This run uses the IHP SG13G2 PDK with a modified .lib file. The gates' delay, capacitance and power values were changed, so the results differ from those of the original IHP SG13G2. The other PDK files (.lef, .gds, wire RC) are unchanged.

### config.mk
export PLATFORM = ihp-sg13g2
export DESIGN_NAME = fifo_rr_writer_arb
export DESIGN_NICKNAME = d
export VERILOG_FILES = /design/src/rtl/fifo_rr_writer_arb.sv
export SDC_FILE = /design/constraint.sdc
export NUM_CORES = 1
export LEC_CHECK = 0
export BUFFER_PORTS_ARGS = -buffer_cell sg13g2_buf_2
export CAP_MARGIN = 25
export CELL_PAD_IN_SITES_DETAIL_PLACEMENT = 0
export CELL_PAD_IN_SITES_GLOBAL_PLACEMENT = 2
export CORE_MARGIN = 22
export CORE_UTILIZATION = 29
export CTS_BUF_LIST = sg13g2_buf_8
export DETAILED_ROUTE_END_ITERATION = 10
export GPL_TIMING_DRIVEN = 0
export LIB_FILES = /design/modified/sg13g2_stdcell_typ_1p20V_25C.lib
export PLACE_DENSITY = 0.91
export RECOVER_POWER = 100
export SKIP_CTS_REPAIR_TIMING = 1
export SLEW_MARGIN = 20
export SYNTH_ARGS = -nofsm -noshare
export SYNTH_HDL_FRONTEND = slang
export SYNTH_SLANG_ARGS = --single-unit
### constraint.sdc
create_clock -name clk -period 1.01 [get_ports clk]
set_input_delay 0.202 -clock clk [delete_from_list [all_inputs] [get_ports clk]]
set_output_delay 0.202 -clock clk [all_outputs]
set_load 0.1 [all_outputs]
### src/rtl/fifo_rr_writer_arb.sv
// Round-robin arbiter sharing one credit-controlled FIFO write port.
// Bursts are atomic; writes are registered one cycle after accept.
module fifo_rr_writer_arb #(
  parameter int WIDTH   = 32,
  parameter int N_REQ   = 4,
  parameter int CREDITS = 4
) (
  input  logic                     clk,
  input  logic                     reset_p,
  input  logic [N_REQ-1:0]         req_valid,
  input  logic [N_REQ-1:0]         req_last,
  input  logic [N_REQ*WIDTH-1:0]   req_data,
  output logic [N_REQ-1:0]         req_ready,
  output logic [WIDTH-1:0]         fifo_data,
  output logic                     fifo_we,
  input  logic                     credit_ret,
  output logic [$clog2(CREDITS+1)-1:0] credit_cnt,
  output logic [$clog2(N_REQ)-1:0] grant_id,
  output logic                     busy,
  output logic                     err_credit
);
  localparam int CW = $clog2(CREDITS+1);
  localparam int GW = $clog2(N_REQ);

  typedef enum logic {S_IDLE, S_BURST} state_t;

  state_t          state_q, state_d;
  logic [CW-1:0]   credit_q, credit_d;
  logic [GW-1:0]   rr_ptr_q, rr_ptr_d;
  logic [GW-1:0]   grant_q, grant_d;
  logic            we_q, we_d;
  logic [WIDTH-1:0] data_q, data_d;
  logic            err_q, err_d;

  logic            win_found;
  logic [GW-1:0]   win_idx;
  logic [GW-1:0]   sel;
  logic            accept;
  logic            sel_last;
  logic [WIDTH-1:0] sel_data;
  int              t;

  // Scan downward so the lowest offset from rr_ptr wins.
  always_comb begin
    win_found = 1'b0;
    win_idx   = '0;
    t         = 0;
    for (int k = N_REQ-1; k >= 0; k--) begin
      t = int'(rr_ptr_q) + k;
      if (t >= N_REQ) t = t - N_REQ;
      if (req_valid[t]) begin
        win_found = 1'b1;
        win_idx   = GW'(t);
      end
    end
  end

  always_comb begin
    req_ready = '0;
    sel = (state_q == S_BURST) ? grant_q : win_idx;
    if (!reset_p && credit_q != '0) begin
      if (state_q == S_BURST)
        req_ready[grant_q] = 1'b1;
      else if (win_found)
        req_ready[win_idx] = 1'b1;
    end
    accept = |(req_ready & req_valid);
    sel_last = 1'b0;
    sel_data = '0;
    for (int i = 0; i < N_REQ; i++) begin
      if (GW'(i) == sel) begin
        sel_last = req_last[i];
        sel_data = req_data[i*WIDTH +: WIDTH];
      end
    end
  end

  always_comb begin
    state_d  = state_q;
    credit_d = credit_q;
    rr_ptr_d = rr_ptr_q;
    grant_d  = grant_q;
    we_d     = accept;
    data_d   = accept ? sel_data : data_q;
    err_d    = err_q;
    if (accept) begin
      grant_d = sel;
      if (sel_last) begin
        state_d  = S_IDLE;
        rr_ptr_d = (sel == GW'(N_REQ-1)) ? '0 : sel + GW'(1);
      end else begin
        state_d = S_BURST;
      end
    end
    // A return with no room to grow the count is a consumer bug.
    if (accept && !credit_ret)
      credit_d = credit_q - CW'(1);
    else if (credit_ret && !accept) begin
      if (credit_q == CW'(CREDITS))
        err_d = 1'b1;
      else
        credit_d = credit_q + CW'(1);
    end
  end

  always_ff @(posedge clk) begin
    if (reset_p) begin
      state_q  <= S_IDLE;
      credit_q <= CW'(CREDITS);
      rr_ptr_q <= '0;
      grant_q  <= '0;
      we_q     <= 1'b0;
      data_q   <= '0;
      err_q    <= 1'b0;
    end else begin
      state_q  <= state_d;
      credit_q <= credit_d;
      rr_ptr_q <= rr_ptr_d;
      grant_q  <= grant_d;
      we_q     <= we_d;
      data_q   <= data_d;
      err_q    <= err_d;
    end
  end

  assign fifo_data  = data_q;
  assign fifo_we    = we_q;
  assign credit_cnt = credit_q;
  assign grant_id   = grant_q;
  assign busy       = (state_q == S_BURST);
  assign err_credit = err_q;
endmodule

### ihp-sg13g2_excerpts/config.mk
# Excerpt of ihp-sg13g2/config.mk
# A value set with ?= is a default, which the design's own settings replace.
export DONT_USE_CELLS += \
sg13g2_lgcp_1 \
sg13g2_sighold \
sg13g2_slgcp_1 \
sg13g2_dfrbp_2
export IO_PLACER_V ?= Metal2
export IO_PLACER_H ?= Metal3
export MIN_ROUTING_LAYER    ?= Metal2
export MAX_ROUTING_LAYER    ?= Metal5
### ihp-sg13g2_excerpts/tech.lef
# Excerpt of ihp-sg13g2/lef/sg13g2_tech.lef
LAYER Metal2
  TYPE ROUTING ;
  DIRECTION VERTICAL ;
  PITCH 0.48 ;
  WIDTH 0.20 ;
END Metal2
LAYER Metal3
  TYPE ROUTING ;
  DIRECTION HORIZONTAL ;
  PITCH 0.42 ;
  WIDTH 0.20 ;
END Metal3
LAYER Metal4
  TYPE ROUTING ;
  DIRECTION VERTICAL ;
  PITCH 0.48 ;
  WIDTH 0.20 ;
END Metal4
LAYER Metal5
  TYPE ROUTING ;
  DIRECTION HORIZONTAL ;
  PITCH 0.42 ;
  WIDTH 0.20 ;
END Metal5
# Excerpt of ihp-sg13g2/lef/sg13g2_stdcell.lef
SITE CoreSite
  CLASS CORE ;
  SIZE 0.48 BY 3.78 ;
END CoreSite
### ihp-sg13g2_excerpts/setRC.tcl
# Excerpt of ihp-sg13g2/setRC.tcl
# kohm/um and pF/um, for estimates until the routed wires are extracted.
set_layer_rc -layer Metal2 -resistance 2.53519E-03 -capacitance 1.69121E-04
set_layer_rc -layer Metal3 -resistance 1.54329E-03 -capacitance 1.82832E-04
set_layer_rc -layer Metal4 -resistance 6.31424E-04 -capacitance 1.66454E-04
set_layer_rc -layer Metal5 -resistance 6.84051E-04 -capacitance 8.57431E-05
set_wire_rc -signal -resistance 2.07259E-03 -capacitance 1.73072E-04
set_wire_rc -clock -resistance 2.48603E-03 -capacitance 1.44812E-04
### ihp-sg13g2_excerpts/modified/cells.lib
/* Modified .lib (not the original IHP SG13G2 values) */
/* Excerpt of the modified library that the flow read. Cells: for some kinds of gate, the type with
   the most instances after synthesis of the first run. It also covers part of the worst setup path
   after layout of the first run. Delay tables are given for some arcs of that path, cut to the rows
   and columns near its slews and loads. Of an arc's conditions, only those that set its delay on
   the path are kept. Further tables are examples, with their first few index points only.
   Everything else is left out. */
/* /design/modified/sg13g2_stdcell_typ_1p20V_25C.lib (modified) */
library (sg13g2_stdcell_typ_1p20V_25C) {
  delay_model : table_lookup;
  capacitive_load_unit (1,pf);
  leakage_power_unit : "1pW";
  time_unit : "1ns";
  voltage_unit : "1V";
  nom_voltage : 1.2;
  power_lut_template (POWER_7x7ds1) {
    variable_1 : input_transition_time;
    variable_2 : total_output_net_capacitance;
  }
  lu_table_template (TIMING_DELAY_7x7ds1) {
    variable_1 : input_net_transition;
    variable_2 : total_output_net_capacitance;
  }
  power_lut_template (passive_POWER_7x1ds1) {
    variable_1 : input_transition_time;
  }
  cell (sg13g2_a21o_1) {
    area : 12.7008;
    cell_leakage_power : 150.381;
    pin (X) {
      direction : "output";
      function : "((A1*A2)+B1)";
      internal_power () {
        related_pin : "B1";
        rise_power (POWER_7x7ds1) {
          index_1 ("0.0186, 0.0966");
          index_2 ("0.001, 0.0234");
          values ( \
            "0.00644826, 0.00687761", \
            "0.00608093, 0.00644531" \
          );
        }
      }
    }
    pin (A1) {
      direction : "input";
      capacitance : 0.00225559;
    }
    pin (A2) {
      direction : "input";
      capacitance : 0.00233009;
    }
    pin (B1) {
      direction : "input";
      capacitance : 0.00218425;
    }
  }
  cell (sg13g2_a221oi_1) {
    area : 14.5152;
    pin (Y) {
      direction : "output";
      function : "!((A1*A2)+(B1*B2)+C1)";
      timing () {
        related_pin : "B2";
        timing_sense : negative_unate;
        timing_type : combinational;
        when : "(A1 * !A2 * B1 * !C1)";
        cell_rise (TIMING_DELAY_7x7ds1) {
          index_1 ("0.0186, 0.0966, 0.174");
          index_2 ("0.001, 0.0234");
          values ( \
            "0.0579614, 0.165726", \
            "0.0735842, 0.182299", \
            "0.0850441, 0.196744" \
          );
        }
      }
    }
    pin (A1) {
      direction : "input";
      capacitance : 0.00246224;
    }
    pin (A2) {
      direction : "input";
      capacitance : 0.00249205;
    }
    pin (B1) {
      direction : "input";
      capacitance : 0.00242736;
    }
    pin (B2) {
      direction : "input";
      capacitance : 0.00250709;
    }
    pin (C1) {
      direction : "input";
      capacitance : 0.0023704;
    }
  }
  cell (sg13g2_and2_1) {
    area : 9.072;
    cell_leakage_power : 170.636;
    pin (X) {
      direction : "output";
      function : "(A*B)";
      timing () {
        related_pin : "A";
        timing_sense : positive_unate;
        timing_type : combinational;
        cell_rise (TIMING_DELAY_7x7ds1) {
          index_1 ("0.0186, 0.0966");
          index_2 ("0.001, 0.0234, 0.039");
          values ( \
            "0.0424304, 0.0864525, 0.114422", \
            "0.0630318, 0.107677, 0.135598" \
          );
        }
      }
    }
    pin (A) {
      direction : "input";
      capacitance : 0.00231373;
    }
    pin (B) {
      direction : "input";
      capacitance : 0.00230787;
    }
  }
  cell (sg13g2_buf_16) {
    area : 45.36;
    pin (X) {
      direction : "output";
      function : "A";
      timing () {
        related_pin : "A";
        timing_sense : positive_unate;
        timing_type : combinational;
        cell_rise (TIMING_DELAY_7x7ds1) {
          index_1 ("0.0186, 0.0966");
          index_2 ("0.001, 0.3744, 0.624");
          values ( \
            "0.0419772, 0.0974565, 0.130502", \
            "0.0702075, 0.126582, 0.159558" \
          );
        }
      }
    }
    pin (A) {
      direction : "input";
      capacitance : 0.0180729;
    }
  }
  cell (sg13g2_buf_2) {
    area : 9.072;
    cell_leakage_power : 161.575;
    pin (X) {
      direction : "output";
      function : "A";
    }
    pin (A) {
      direction : "input";
      capacitance : 0.00277642;
    }
  }
  cell (sg13g2_dfrbpq_1) {
    area : 48.9888;
    cell_leakage_power : 541.147;
    pin (Q) {
      direction : "output";
      function : "IQ";
    }
    pin (CLK) {
      direction : "input";
      capacitance : 0.00240962;
      internal_power () {
        rise_power (passive_POWER_7x1ds1) {
          index_1 ("0.0186, 0.0966, 0.174");
          values ( \
            "0.00784323, 0.00756895, 0.0075877" \
          );
        }
      }
    }
    pin (D) {
      direction : "input";
      capacitance : 0.00123507;
    }
    pin (RESET_B) {
      direction : "input";
      capacitance : 0.00442539;
    }
    ff (IQ,IQN) {
      clear : "RESET_B'";
      clocked_on : "CLK";
      next_state : "D";
    }
  }
  cell (sg13g2_dfrbpq_2) {
    area : 50.8032;
    pin (Q) {
      direction : "output";
      function : "IQ";
      timing () {
        related_pin : "CLK";
        timing_sense : non_unate;
        timing_type : rising_edge;
        cell_rise (TIMING_DELAY_7x7ds1) {
          index_1 ("0.0186, 0.0966, 0.174");
          index_2 ("0.001, 0.0468, 0.078");
          values ( \
            "0.0854143, 0.122015, 0.14423", \
            "0.104564, 0.14116, 0.163359", \
            "0.117665, 0.154253, 0.17643" \
          );
        }
      }
    }
    pin (CLK) {
      direction : "input";
      capacitance : 0.00241778;
    }
    pin (D) {
      direction : "input";
      capacitance : 0.00123825;
    }
    pin (RESET_B) {
      direction : "input";
      capacitance : 0.00446373;
    }
    ff (IQ,IQN) {
      clear : "RESET_B'";
      clocked_on : "CLK";
      next_state : "D";
    }
  }
  cell (sg13g2_inv_1) {
    area : 5.4432;
    cell_leakage_power : 85.0543;
    pin (Y) {
      direction : "output";
      function : "!(A)";
    }
    pin (A) {
      direction : "input";
      capacitance : 0.0026954;
    }
  }
  cell (sg13g2_inv_4) {
    area : 10.8864;
    pin (Y) {
      direction : "output";
      function : "!(A)";
      timing () {
        related_pin : "A";
        timing_sense : negative_unate;
        timing_type : combinational;
        cell_fall (TIMING_DELAY_7x7ds1) {
          index_1 ("0.0186, 0.0966");
          index_2 ("0.001, 0.0936");
          values ( \
            "0.00992141, 0.0439897", \
            "0.019508, 0.071783" \
          );
        }
      }
    }
    pin (A) {
      direction : "input";
      capacitance : 0.0105478;
    }
  }
  cell (sg13g2_mux4_1) {
    area : 38.1024;
    cell_leakage_power : 511.473;
    pin (X) {
      direction : "output";
      function : "(A0*(!S0*!S1))+(A1*(S0*!S1))+(A2*(!S0*S1))+(A3*(S0*S1))";
      timing () {
        related_pin : "A0";
        timing_sense : positive_unate;
        timing_type : combinational;
        cell_rise (TIMING_DELAY_7x7ds1) {
          index_1 ("0.0186, 0.0966, 0.174");
          index_2 ("0.001, 0.0234");
          values ( \
            "0.108619, 0.171568", \
            "0.134652, 0.197708", \
            "0.156422, 0.220227" \
          );
        }
      }
      internal_power () {
        related_pin : "S1";
        rise_power (POWER_7x7ds1) {
          index_1 ("0.0186, 0.0966, 0.174");
          index_2 ("0.001, 0.0234");
          values ( \
            "0.00475934, 0.00495083", \
            "0.00494712, 0.00517905", \
            "0.00512116, 0.00529659" \
          );
        }
      }
    }
    pin (A0) {
      direction : "input";
      capacitance : 0.0027824;
    }
    pin (A1) {
      direction : "input";
      capacitance : 0.00275974;
    }
    pin (A2) {
      direction : "input";
      capacitance : 0.00278105;
    }
    pin (A3) {
      direction : "input";
      capacitance : 0.00284281;
    }
    pin (S0) {
      direction : "input";
      capacitance : 0.00824878;
    }
    pin (S1) {
      direction : "input";
      capacitance : 0.00501805;
    }
  }
  cell (sg13g2_nand2_2) {
    area : 10.8864;
    pin (Y) {
      direction : "output";
      function : "!(A*B)";
      timing () {
        related_pin : "A";
        timing_sense : negative_unate;
        timing_type : combinational;
        cell_fall (TIMING_DELAY_7x7ds1) {
          index_1 ("0.0186, 0.0966, 0.174");
          index_2 ("0.001, 0.0468");
          values ( \
            "0.0219296, 0.101505", \
            "0.0384447, 0.134209", \
            "0.0477629, 0.162616" \
          );
        }
      }
    }
    pin (A) {
      direction : "input";
      capacitance : 0.0044733;
    }
    pin (B) {
      direction : "input";
      capacitance : 0.0045705;
    }
  }
  cell (sg13g2_nand2b_1) {
    area : 9.072;
    cell_leakage_power : 163.345;
    pin (Y) {
      direction : "output";
      function : "!(!A_N*B)";
    }
    pin (A_N) {
      direction : "input";
      capacitance : 0.00179374;
    }
    pin (B) {
      direction : "input";
      capacitance : 0.0024203;
    }
  }
  cell (sg13g2_nor2_1) {
    area : 7.2576;
    cell_leakage_power : 107.801;
    pin (Y) {
      direction : "output";
      function : "!(A+B)";
    }
    pin (A) {
      direction : "input";
      capacitance : 0.00270621;
    }
    pin (B) {
      direction : "input";
      capacitance : 0.00259796;
    }
  }
  cell (sg13g2_nor3_2) {
    area : 16.3296;
    pin (Y) {
      direction : "output";
      function : "!(A+B+C)";
      timing () {
        related_pin : "C";
        timing_sense : negative_unate;
        timing_type : combinational;
        cell_rise (TIMING_DELAY_7x7ds1) {
          index_1 ("0.0186, 0.0966, 0.174");
          index_2 ("0.001, 0.0468");
          values ( \
            "0.0259268, 0.141975", \
            "0.0389353, 0.15839", \
            "0.046923, 0.175531" \
          );
        }
      }
    }
    pin (A) {
      direction : "input";
      capacitance : 0.00512612;
    }
    pin (B) {
      direction : "input";
      capacitance : 0.0051191;
    }
    pin (C) {
      direction : "input";
      capacitance : 0.00495895;
    }
  }
  cell (sg13g2_o21ai_1) {
    area : 9.072;
    cell_leakage_power : 163.366;
    pin (Y) {
      direction : "output";
      function : "!((A1+A2)*B1)";
      timing () {
        related_pin : "A1";
        timing_sense : negative_unate;
        timing_type : combinational;
        cell_rise (TIMING_DELAY_7x7ds1) {
          index_1 ("0.0186, 0.0966");
          index_2 ("0.001, 0.0234, 0.039");
          values ( \
            "0.0554784, 0.18561, 0.274717", \
            "0.0791391, 0.212507, 0.301848" \
          );
        }
      }
    }
    pin (A1) {
      direction : "input";
      capacitance : 0.00370871;
    }
    pin (A2) {
      direction : "input";
      capacitance : 0.00367466;
    }
    pin (B1) {
      direction : "input";
      capacitance : 0.00353059;
    }
  }
  cell (sg13g2_or2_1) {
    area : 9.072;
    cell_leakage_power : 158.555;
    pin (X) {
      direction : "output";
      function : "(A+B)";
      timing () {
        related_pin : "A";
        timing_sense : positive_unate;
        timing_type : combinational;
        cell_rise (TIMING_DELAY_7x7ds1) {
          index_1 ("0.0186, 0.0966");
          index_2 ("0.001, 0.0234, 0.039");
          values ( \
            "0.0411477, 0.0893089, 0.121015", \
            "0.0682772, 0.11682, 0.148565" \
          );
        }
      }
    }
    pin (A) {
      direction : "input";
      capacitance : 0.00259219;
    }
    pin (B) {
      direction : "input";
      capacitance : 0.00241198;
    }
  }
  cell (sg13g2_tiehi) {
    area : 7.2576;
    cell_leakage_power : 48.7755;
    pin (L_HI) {
      direction : "output";
      function : "1";
    }
  }
  cell (sg13g2_xnor2_1) {
    area : 14.5152;
    cell_leakage_power : 169.447;
    pin (Y) {
      direction : "output";
      function : "!(A^B)";
      timing () {
        related_pin : "A";
        timing_sense : non_unate;
        timing_type : combinational;
        cell_rise (TIMING_DELAY_7x7ds1) {
          index_1 ("0.0186, 0.0966");
          index_2 ("0.001, 0.0234, 0.039");
          values ( \
            "0.0478686, 0.164045, 0.243185", \
            "0.0721053, 0.192353, 0.271814" \
          );
        }
      }
    }
    pin (A) {
      direction : "input";
      capacitance : 0.00466609;
    }
    pin (B) {
      direction : "input";
      capacitance : 0.0042233;
    }
  }
}
# results with the modified .lib
After elaboration in Yosys (flattened, before gate mapping)
Index checks and enable logic that the tools add are counted.
- bits of input ports: 139
- output and inout bits: 44
- flip-flop bits (word level): 42
- word-level logic and storage cells: 97
- $add $sub $neg: 10
- multiplexer cells: 45
- equal/unequal tests: 6
- magnitude comparators: 12
- reduce and logical (&&, ||, !) cells: 15
- bitwise logic cells: 2
- operators with widths (operator ; number):
    $mux W32 ; 8
    $lt A32 B4 Y1 const B ; 4
    $mux W1 ; 19
    $mux W2 ; 6
    $mux W4 ; 3
    $sub A3 B3 Y4 const B ; 3
    $ge A3 B3 Y1 const B ; 3
    $mux W3 ; 3
    $bmux W1 S2 ; 4
    $add A2 B2 Y3 const B ; 2
    $lt A2 B3 Y1 const B ; 2
    $logic_and A1 B1 Y1 ; 5
    $and A4 B4 Y4 ; 1
    $demux W1 S2 ; 2
    $eq A2 B2 Y1 const A ; 2
    $ge A2 B1 Y1 const B ; 2
    $reduce_and A2 Y1 ; 2
    $reduce_or A4 Y1 ; 1
    $sub A2 B3 Y4 const B ; 1
    $add A2 B1 Y3 const B ; 1
    $add A3 B1 Y3 const B ; 1
    $eq A3 B3 Y1 const B ; 1
    $ge A2 B3 Y1 const B ; 1
    $logic_not A1 Y1 ; 3
    other kinds (10) ; 10

Logic depth before layout (Yosys ltp)
Gate-level depths: netlist of the first run.
- depth in word-level cells: 23
- mapped depth: 10
- depth with buffers taken out: 7

Worst setup path after synthesis of the first run
OpenSTA, ideal clock, no wires.
- path type: reg-to-output
- from: register state_q, in the netlist busy
- to: output req_ready[1]
- required time: 0.808 ns
- arrival: 1.190 ns
- setup slack: -0.382 ns
- buffers on the path: 3
- stages on the path, launching flop included: 8
- path through: dfrbpq_1 -> buf_2 -> nor3_1 -> a21oi_1 -> buf_4 -> buf_2 -> inv_1 -> nor3_1
- word-level cells in the longest chain between the ends: 2
- RTL lines (element ; RTL line ; source):
    start: declaration ; 27 ; state_t state_q, state_d;
    start signal: assignment ; 116 ; state_q <= state_d;
    $mux W4 ; 62 ; if (state_q == S_BURST)
    $mux W4 ; 61 ; if (!reset_p && credit_q != '0) begin
    end: declaration ; 13 ; output logic [N_REQ-1:0] req_ready,
Every way passes these cells.

Final worst setup path of the first run
- from: register rr_ptr_q[1]
- to: output req_ready[1]
- word-level cells in the longest chain between the ends: 17
- elaborated cells on any way between the ends: 43
- RTL lines (element ; RTL line ; source):
    start: declaration ; 29 ; logic [GW-1:0] rr_ptr_q, rr_ptr_d;
    start signal: assignment ; 118 ; rr_ptr_q <= rr_ptr_d;
    $add A2 B2 Y3 ; 49 ; t = int'(rr_ptr_q) + k;
    $sub A3 B3 Y4 / $ge A3 B3 Y1 (equally long branches) ; 50 ; if (t >= N_REQ) t = t - N_REQ;
    $mux W32 ; 50 ;
    $bmux W1 S2 ; 51 ; if (req_valid[t]) begin
    $mux W1 (not written as such) (2 in series) ; 51 ;
    $mux W2 (4 in series) ; 51 ;
    $lt A2 B3 Y1 (not written as such) / $ge A2 B1 Y1 (equally long branches) ; 65 ; req_ready[win_idx] = 1'b1;
    $logic_and A1 B1 Y1 (not written as such) ; 65 ;
    $mux W1 (not written as such) ; 65 ;
    $demux W1 S2 ; 65 ;
    $mux W4 (*) ; 64 ; else if (win_found)
    $mux W4 (*) ; 62 ;
    $mux W4 (*) ; 61 ;
Every way passes the cells marked *; elsewhere a longest branch is shown, timed or not. The select of a mux whose other input is x is not followed.

Use of the excerpt's cells after synthesis of the first run
- instances and area (cell ; number ; area (um^2)):
    dfrbpq_1 ; 42 ; 2057.5
    and2_1 ; 37 ; 335.7
    mux4_1 ; 33 ; 1257.4
    a21o_1 ; 32 ; 406.4
    nor2_1 ; 12 ; 87.1
    nand2b_1 ; 9 ; 81.6
    o21ai_1 ; 9 ; 81.6
    buf_2 ; 8 ; 72.6
    inv_1 ; 7 ; 38.1
    or2_1 ; 4 ; 36.3
    a221oi_1 ; 3 ; 43.5
    xnor2_1 ; 1 ; 14.5
    tiehi ; 1 ; 7.3
    types not in the excerpt (14) ; 55 ; 625.9
    all cells ; 253 ; 5145.5

Slew, load and delay along the final worst setup path of the first run
Loads are pin plus wire capacitance. Wire resistance can move a delay away from a plain table lookup.
- path type: reg-to-output
- launch clock arrival: 0.1260 ns
- arcs (cell ; pins ; edge in and out ; input wire delay (ns) ; slew at the input (ns) ; load (pF) ; arc delay (ns) ; output arrival (ns)):
    dfrbpq_2 ; CLK->Q ; rise->rise ; 0.0000 ; 0.0204 ; 0.0151 ; 0.0971 ; 0.2231
    buf_8 ; A->X ; rise->rise ; 0.0001 ; 0.0223 ; 0.0227 ; 0.0496 ; 0.2728
    nand2_2 ; A->Y ; rise->fall ; 0.0002 ; 0.0183 ; 0.0082 ; 0.0344 ; 0.3074
    a221oi_1 ; B2->Y ; fall->rise ; 0.0001 ; 0.0292 ; 0.0099 ; 0.1028 ; 0.4102
    nor3_2 ; B->Y ; rise->fall ; 0.0001 ; 0.0998 ; 0.0103 ; 0.0384 ; 0.4487
    a21oi_2 ; B1->Y ; fall->rise ; 0.0001 ; 0.0237 ; 0.0120 ; 0.0404 ; 0.4893
    buf_8 ; A->X ; rise->rise ; 0.0002 ; 0.0396 ; 0.0226 ; 0.0558 ; 0.5453
    buf_16 ; A->X ; rise->rise ; 0.0003 ; 0.0189 ; 0.0280 ; 0.0460 ; 0.5916
    buf_16 ; A->X ; rise->rise ; 0.0003 ; 0.0156 ; 0.0360 ; 0.0460 ; 0.6378
    buf_16 ; A->X ; rise->rise ; 0.0006 ; 0.0168 ; 0.0236 ; 0.0446 ; 0.6831
    inv_4 ; A->Y ; rise->fall ; 0.0004 ; 0.0148 ; 0.0060 ; 0.0112 ; 0.6947
    nor3_2 ; C->Y ; fall->rise ; 0.0001 ; 0.0063 ; 0.0116 ; 0.0506 ; 0.7454
    buf_8 ; A->X ; rise->rise ; 0.0002 ; 0.0610 ; 0.1045 ; 0.0866 ; 0.8322
- arrival: 0.8342 ns
- required time: 0.8080 ns
- setup slack: -0.0262 ns

# results with the modified .lib
==> flow_summary.ini, run 1 <==
[setup_path]
worst-endpoint-required_ps = 810
r2r_setup_slack_ps = -20
r2r-start = rr_ptr_q[1]
slowest_delay_ps = 100
cp.arrival_ps = 830
crit_path_start_kind = flip-flop
critical_path_class = reg -> out
critPathMaxFanout = 6
worst_path_max_delay_cell = dfrbpq_2
cp-end-kind = output pin
r2r_cells = 13
crit_chain = buf_8, nand2_2, a221oi_1, nor3_2, a21oi_2, buf_8, buf_16, buf_16, buf_16, inv_4, nor3_2, buf_8
timing.rr.end = fifo_data[29]

[placement]
dp_hpwl_um = 14200
place_congestion = 0.633
portBuffers = 182
dpl_cell_area_um2 = 7310
dp_cells = 494

[timing]
finalHoldViolCount = 0
hold_ws_ps = 151
slew_violations = 0
fanout_violations = 0
fmax_mhz = 965
skew_ps = 2.82
min_period_ps = 1040
worst_slack_ps = -26.2
setup-violations-final = 9
rsz0062_at_grt = yes
slew_headroom = 0.862
worst_slew_pin_slew_ps = 345
fin_crit_sh = 1.03

[power]
p_clk_frac = 0.111
p_int_uw = 4990
ir_drop_uv = 13500
p_total_uw = 9150
pwr-share-seq = 0.260
switchingPower_uw = 4160
swShare = 0.454
combPwrFrac = 0.630
power_density_nw_per_um2 = 1120
leakagePower_uw = 0.560

[logic_synthesis]
ys_ff_latch = 42
yosysSeqAreaShare = 0.400
synth_area_leaders = dfrbpq_1 40%, mux4_1 24%, a21o_1 7.9%, and2_1 6.5%, mux2_1 2.5%
ys_types = 27
yosysTopAreaCellShare = 0.400
syn-instance-count = 253
syn_area_per_cell_um2 = 20.3
netlist_area_um2 = 5150
synth_top_area_cell = dfrbpq_1
yosys_warnings = 1

[routing]
viasPerCell = 5.25
drc = 0
drt_iter0_drc = 88
metal3WireLength_um = 7350
drt_wl_total_um = 16700
firstDrtPassIters = 4
routed-wl-metal4_um = 219
avgRoutedWirePerCell_um = 31.3
wl_metal2_um = 9090
dr_total_vias = 2797
antenna_left = 0

[clocking]
root_buffer = buf_8
clk_path_buf_depth = 2
cts.sinks = 42
cts_made_buffers = 9
htreeDepth = 3
cts_tree = done
clk_pin_slew_ps = 20
clk_latency_ps = 130

[final_layout]
syn_to_final_growth_pct = 58.3
final_area_um2 = 8150
fin_nets = 668
drive_above_1_share = 0.385
n_antenna_cell = 0
final_cells = 533

[global_routing]
grt_overflow = 0
grt_max_degree = 9
grt_use_total = 0.0695
grt_pass1_wl_um = 23100
antenna_found_initial = 0
grt_pass1_vias = 3091

[die]
tap_cells = 0
core_area_um2 = 17600
num_io_pins = 183
die_w_um = 177
die_area_um2 = 31400
start_util = 0.293
die_y_um = 177
rows = 35

[worst_hold_path]
min_from = fifo_data[17]
hold_class = reg -> reg
worstHoldEndpoint = fifo_data[17]
hold_depth = 1

[outcome]
status = complete, but fails checks
violations = setup timing

[flow_run]
max_cap_viol_count = 0
==> worst max-delay path: cells and delay by family (launching register included) <==
| family | cells | cell delay, ps |
|---|---|---|
| AO/OA/AOI/OAI | 2 | 140 |
| flip-flops | 1 | 100 |
| AND/OR/NAND/NOR | 3 | 120 |
| buffers and inverters | 7 | 350 |
==> final cells by class <==
class	count	area, um^2
Buffer	16	299
Tie cell	42	305
Timing Repair Buffer	225	2290
Inverter	7	45.4
Clock inverter	6	32.7
Fill cell	1092	9440
Sequential cell	42	2060
Clock buffer	9	212
Multi-Input combinational cell	186	2900
==> per-layer routing <==
layer / vias up / GRT usage / part of all wire
Metal5: - / 0 / 0
Metal4: 0 / 0 / 0.013
Metal3: 40 / 0.112 / 0.44
Metal2: 1239 / 0.173 / 0.55
Metal1: 1518 / - / -
==> metrics by stage <==
stage	utilization	worst slack (ps)	setup TNS, ps
final	0.463	-26.2	-120
after global routing	0.463	-91.9	-1360
after CTS	0.430	-704	-17420
after detailed placement	0.416	-649	-19580
after global placement	0.408	-109	-3570
after floorplan	-	-20.1	-20.1
==> logic make-up after synthesis <==
logic type / after synthesis / share of synthesized area
compound gates: 56 / 0.127
xor+xnor: 1 / 0.00282
buf+inv: 24 / 0.0462
flops: 42 / 0.400
mux: 40 / 0.269
other cells: 1 / 0.00141
simple gates: 89 / 0.154
==> power groups by stage <==
stage / clock network (uW) / registers [uW] / logic [uW]
after global routing: 1100 / 2430 / 6110
after floorplan: 0 / 4150 / 2160
final: 1010 / 2380 / 5760
after CTS: 1050 / 2390 / 5220
after detailed placement: 0 / 2400 / 5210
after global placement: 0 / 2390 / 4990
==> state kept, by name (all words and copies together) (netlist names) <==
register	flops
busy	1
credit_cnt	3
err_credit	1
fifo_data	32
fifo_we	1
grant_id	2
rr_ptr_q	2
==> worst max path at each step <==
stage,startpoint,end,slack [ps],cells past startpoint
2_1_floorplan,req_valid[2],req_ready[1],-20,8
3_3_place_gp,req_valid[2],fifo_data[11],-110,9
3_5_place_dp,req_valid[2],fifo_data[10],-650,12
4_1_cts,rr_ptr_q[1],req_ready[1],-700,12
5_1_grt,rr_ptr_q[1],req_ready[1],-90,12
6_report,rr_ptr_q[1],req_ready[1],-30,12
==> cell usage after synthesis, drive strengths merged <==
cell	n
o21ai	9
buf	17
or3	3
or2	4
a22oi	3
xnor2	1
nor3	9
inv	7
mux4	33
nor2b	7
and2	37
nand2b	9
nand2	5
nor2	12
a221oi	3
dfrbpq	42
and3	1
nand3	2
mux2	7
tiehi	1
a21oi	9
a21o	32
==> layout by cell type (no fill, tap or decap), types with 5 or more instances in the layout <==
cell / n
o21ai_1: 9
nand2b_1: 9
mux4_1: 33
buf_8: 24
inv_1: 11
nor3_1: 5
buf_4: 8
mux2_1: 7
buf_2: 149
a21o_1: 32
buf_16: 7
and2_1: 37
dfrbpq_1: 40
buf_1: 62
nor2_1: 9
a21oi_1: 6
tiehi: 42
nor2b_1: 6
Note: power is estimated with default switching activity, not from simulation.
==> run 2: changes to the inputs <==
--- a/config.mk
+++ b/config.mk
@@ -9,6 +9,7 @@
 export CAP_MARGIN = 25
 export CELL_PAD_IN_SITES_DETAIL_PLACEMENT = 0
 export CELL_PAD_IN_SITES_GLOBAL_PLACEMENT = 2
+export CORE_ASPECT_RATIO = 1.4
 export CORE_MARGIN = 22
 export CORE_UTILIZATION = 29
 export CTS_BUF_LIST = sg13g2_buf_8
@@ -18,7 +19,6 @@
 export PLACE_DENSITY = 0.91
 export RECOVER_POWER = 100
 export SKIP_CTS_REPAIR_TIMING = 1
-export SLEW_MARGIN = 20
 export SYNTH_ARGS = -nofsm -noshare
 export SYNTH_HDL_FRONTEND = slang
 export SYNTH_SLANG_ARGS = --single-unit
==> constraint.sdc (replaced) <==
create_clock -name clk -period 1.01 [get_ports clk]
set_input_delay 0.101 -clock clk [delete_from_list [all_inputs] [get_ports clk]]
set_output_delay 0.101 -clock clk [all_outputs]
set_load 0.1 [all_outputs]
# results with the modified .lib
==> run 2 against run 1 <==
Compared with the run above:
- the run now ends clean
- non-clock buffer count decreased by 16
- register-to-register slack improved by 50 ps
- die area increased by 0.53%
- sequential power about the same
- largest cell class unchanged
- wire length decreased by 2.5%
- sequential share of layout area increased by 0.77 points
- global-route usage about the same
- critical path type is now reg -> reg
- via count decreased by 1.1%
- final cell count decreased by 3.0%
- highest routed layer unchanged
- combinational power decreased by 4.5%
- hold slack got worse by 9.6 ps
- clock skew about the same
==> flow_summary.ini, run 2 (synthesized netlist as in run 1, its figures left out) <==
[outcome]
status = completed

[placement]
place_congestion = 0.632
portBuffers = 182
dp_hpwl_um = 14000
dpl_worst_slack_ps = -519
dp_cells = 494

[timing]
min_period_ps = 976
slew_headroom = 0.866
slew_violations = 0
fmax_mhz = 1020
fin_crit_sh = 0.966
setup-violations-final = 0
skew_ps = 2.76
finalHoldViolCount = 0
worst_slack_ps = 34.3
fanout_violations = 0
rsz0062_at_grt = yes
worst_slew_pin_slew_ps = 337
setup_tns_ps = 0

[setup_path]
r2r_cells = 11
slowest_delay_ps = 130
r2r_setup_slack_ps = 30
timing.rr.end = credit_cnt[1]
worst_path_max_delay_cell = o21ai_1
crit_end = credit_cnt[1]
crit_start = busy
path_delay_family = compound AO/OA/AOI/OAI gates
critPathMaxFanout = 8
cp.arrival_ps = 1050
critical_path_class = reg -> reg
crit_buf_inv = 4
crit_path_start_kind = flip-flop
cp-end-kind = flip-flop
path_depth = 11
r2r-start = busy
crit_chain = buf_2, buf_4, a21oi_1, o21ai_1, a221oi_1, a221oi_1, buf_2, buf_1, o21ai_1, mux2_1, mux2_1
worst-endpoint-required_ps = 1080

[routing]
drt_iter0_drc = 95
drc = 0
antenna_left = 0
top_layer_used = Metal4
avgRoutedWirePerCell_um = 31.4
wl_metal2_um = 8850
metal3WireLength_um = 7210
dr_total_vias = 2766
routed-wl-metal4_um = 189
firstDrtPassIters = 4
viasPerCell = 5.35
drt_wl_total_um = 16200

[global_routing]
grt_overflow = 0
antenna_found_initial = 0
grt_pass1_wl_um = 23300
grt_pass1_vias = 3042
grt_use_total = 0.0694
grt_max_degree = 9

[clocking]
clk_latency_ps = 130
cts_made_buffers = 9
cts_tree = done
root_buffer = buf_8
clk_pin_slew_ps = 20
clk_path_buf_depth = 2
htreeDepth = 3
cts.sinks = 42

[die]
die_y_um = 202
rows = 41
tap_cells = 0
die_area_um2 = 31600
core_area_um2 = 17400
num_io_pins = 183
start_util = 0.296
die_w_um = 157

[final_layout]
mostFrequentLayoutCell = buf_2
drive_above_1_share = 0.383
fin_nets = 652
final_cells = 517
syn_to_final_growth_pct = 53.5
n_antenna_cell = 0
layout_common_cells = 151 x buf_2, 51 x buf_1, 42 x tiehi
largest_reg_flops = 32

[power]
ir_drop_uv = 9360
power_density_nw_per_um2 = 1130
leakagePower_uw = 0.561

[worst_hold_path]
hold_class = in -> reg

[flow_run]
max_cap_viol_count = 0
## run 2: cell count changes in the layout (fill, tap and decap cells not counted), moves of 2 or more
| cell | before | now |
|---|---|---|
| buf_8 | 24 | 22 |
| buf_16 | 7 | 5 |
| buf_4 | 8 | 5 |
| buf_1 | 62 | 51 |
| buf_2 | 149 | 151 |
## run 2: worst min path at each step
stage,from,end,slack (ps),depth (start not counted)
floorplan,reset_p,fifo_data[13],200,2
global placement,fifo_data[20],fifo_data[20],150,1
detailed placement,fifo_data[7],fifo_data[7],150,1
CTS,reset_p,grant_id[1],150,3
global route,reset_p,fifo_data[13],140,3
finish,reset_p,fifo_data[14],140,3
## run 2: through the flow
stage | total power [uW] | area (um^2) | hold slack [ps] | utilization
6_report | 8900 | 7900 | 141 | 0.454
5_1_grt | 9400 | 7900 | 145 | 0.454
4_1_cts | 8530 | 7480 | 150 | 0.430
3_5_place_dp | 7470 | 7240 | 151 | 0.416
3_3_place_gp | 7280 | 7110 | 149 | 0.408
2_1_floorplan | 6230 | 5460 | 199 | -
## run 2: power by group
group | internal, uW | switching [uW]
Clock | 581 | 440
Combinational | 2070 | 3430
Sequential | 2170 | 207
Total | 4820 | 4080
## run 2: area by class of cell
type / count / area [um^2]
fill: 1085 / 9510
multi-input combinational: 186 / 2900
timing repair buffer: 208 / 2060
sequential: 42 / 2060
tie: 42 / 305
buffer: 17 / 285
clock buffer: 9 / 212
inverter: 7 / 39.9
clock inverter: 6 / 32.7
## run 2: tightest hold or removal path, stage by stage
cell and delay (ps):
buf_2 50, nor2_2 40, a21o_1 60
## run 2: layer usage
metal,track usage,vias up
Metal1,-,1491
Metal2,0.172,1239
Metal3,0.111,36
Metal4,0,0
Metal5,0,-
==> run 3: changes to the inputs <==
--- a/config.mk
+++ b/config.mk
@@ -5,7 +5,7 @@
 export SDC_FILE = /design/constraint.sdc
 export NUM_CORES = 1
 export LEC_CHECK = 0
-export BUFFER_PORTS_ARGS = -buffer_cell sg13g2_buf_2
+export BUFFER_PORTS_ARGS = -buffer_cell sg13g2_buf_1
 export CAP_MARGIN = 25
 export CELL_PAD_IN_SITES_DETAIL_PLACEMENT = 0
 export CELL_PAD_IN_SITES_GLOBAL_PLACEMENT = 2
@@ -18,7 +18,6 @@
 export LIB_FILES = /design/modified/sg13g2_stdcell_typ_1p20V_25C.lib
 export PLACE_DENSITY = 0.91
 export RECOVER_POWER = 100
-export SKIP_CTS_REPAIR_TIMING = 1
 export SYNTH_ARGS = -nofsm -noshare
 export SYNTH_HDL_FRONTEND = slang
 export SYNTH_SLANG_ARGS = --single-unit
# results with the modified .lib
==> run 3 against run 2 <==
Compared with the run above:
- sequential power hardly changed
- core utilization decreased by 1.2 points
- sequential cell count unchanged
- sequential share of layout area is 0.75 points higher
- non-clock buffer count increased by 18
- largest cell class unchanged
- largest power group unchanged
==> flow_summary.ini, run 3 (synthesized netlist as in run 1, its figures left out) <==
[clocking]
hold_buffers = 0
cts_tree = done
root_buffer = buf_8
htreeDepth = 3
clk_pin_slew_ps = 20
clk_path_buf_depth = 2
cts_made_buffers = 9
clk_latency_ps = 130
cts.sinks = 42

[worst_hold_path]
hold_depth = 1
hold_class = reg -> reg

[placement]
dp_hpwl_um = 13900
place_congestion = 0.632
dpl_cell_area_um2 = 6910
portBuffers = 182

[setup_path]
worst_path_max_delay_cell = o21ai_1
critPathMaxFanout = 8
slowest_delay_ps = 120
worst-endpoint-required_ps = 1080
crit_path_start_kind = flip-flop
crit_chain = buf_2, buf_8, a21oi_1, o21ai_1, a221oi_1, a221oi_1, buf_2, o21ai_1, mux2_1, mux2_1
cp.arrival_ps = 1040
critical_path_class = reg -> reg
cp-end-kind = flip-flop
r2r_cells = 10

[flow_run]
max_cap_viol_count = 0

[outcome]
status = completed

[final_layout]
mostFrequentLayoutCell = buf_1
final_area_um2 = 7690
fin_nets = 670
largest_reg_flops = 32
layout_common_cells = 208 x buf_1, 42 x tiehi, 39 x dfrbpq_1
drive_above_1_share = 0.108
nFillCells = 1057
syn_to_final_growth_pct = 49.4
n_antenna_cell = 0

[die]
die_y_um = 202
die_w_um = 157
tap_cells = 0
start_util = 0.296
die_area_um2 = 31600
rows = 41
core_area_um2 = 17400
num_io_pins = 183

[timing]
slew_headroom = 0.861
setup_tns_ps = 0
skew_ps = 1.31
fin_crit_sh = 0.961
fanout_violations = 0
fmax_mhz = 1030
min_period_ps = 970
slew_violations = 0
setup-violations-final = 0
finalHoldViolCount = 0
worst_slew_pin_slew_ps = 349

[routing]
viasPerCell = 5.24
drt_iter0_drc = 102
avgRoutedWirePerCell_um = 30.5
drc = 0
firstDrtPassIters = 4
dr_total_vias = 2806
drt_wl_total_um = 16300
antenna_left = 0

[global_routing]
grt_overflow = 0
antenna_found_initial = 0
grt_pass1_vias = 3070
grt_pass1_wl_um = 23400
grt_use_total = 0.0703
grt_max_degree = 9

[power]
power_density_nw_per_um2 = 1150
leakagePower_uw = 0.569
ir_drop_uv = 8960
==> run 3: cell types whose count changed in the layout (fill, tap and decap cells not counted), sizes merged <==
cell	previous run	this run
buf	234	252
==> run 3: routing by layer <==
| layer | global-route usage | wire length, um | vias to the layer above |
|---|---|---|---|
| Metal1 | - | - | 1527 |
| Metal2 | 0.181 | 9040 | 1241 |
| Metal3 | 0.107 | 6920 | 38 |
| Metal4 | 0.000707 | 354 | 0 |
| Metal5 | 0 | 0 | - |
==> run 3: worst paths after layout <==
| kind | from | endpoint | slack (ps) |
|---|---|---|---|
| setup / recovery | busy | credit_cnt[1] | 40 |
| hold / removal | fifo_data[5] | fifo_data[5] | 150 |
| setup reg to reg | busy | credit_cnt[1] | 40 |
| hold reg to reg | fifo_data[5] | fifo_data[5] | 150 |
==> run 3: area by class of cell <==
| cell class | count | area, um^2 | area share |
|---|---|---|---|
| buffer | 17 | 269 | 0.0349 |
| clock buffer | 9 | 212 | 0.0276 |
| clock inverter | 6 | 32.7 | 0.00425 |
| inverter | 7 | 39.9 | 0.00519 |
| multi-input combinational | 186 | 2890 | 0.376 |
| sequential | 42 | 2060 | 0.268 |
| tie | 42 | 305 | 0.0396 |
| timing repair buffer | 226 | 1880 | 0.244 |
==> run 3: timing repair <==
action | in CTS | in global routing
endpoints found under the setup margin | 40 | 36
setup buffers | 19 | 12
resized for setup | 47 | 19
pin swaps | 6 | 8
==> run 3: report_power, final <==
group	internal, uW	total (uW)	switching, uW
Combinational	1970	5410	3440
Clock	581	1030	452
Sequential	2170	2380	207
==> run 3: per-stage QoR <==
step	util	instances	setup slack (ps)	power [uW]	hold WS [ps]
global route	0.442	535	-5.63	9310	157
global placement	0.389	476	-146	7100	149
finish	0.442	535	39.5	8830	152
CTS	0.433	527	-7.90	8740	154
floorplan	-	294	-45.9	6230	199
detailed placement	0.397	494	-542	7320	151
==> run 3: worst max-delay path: cells and delay by family, from the launching register on <==
| kind | cells | cell delay [ps] |
|---|---|---|
| AOI/OAI and AO/OA | 5 | 370 |
| muxes | 2 | 230 |
| DFF | 1 | 100 |
| buffers and inverters | 3 | 200 |
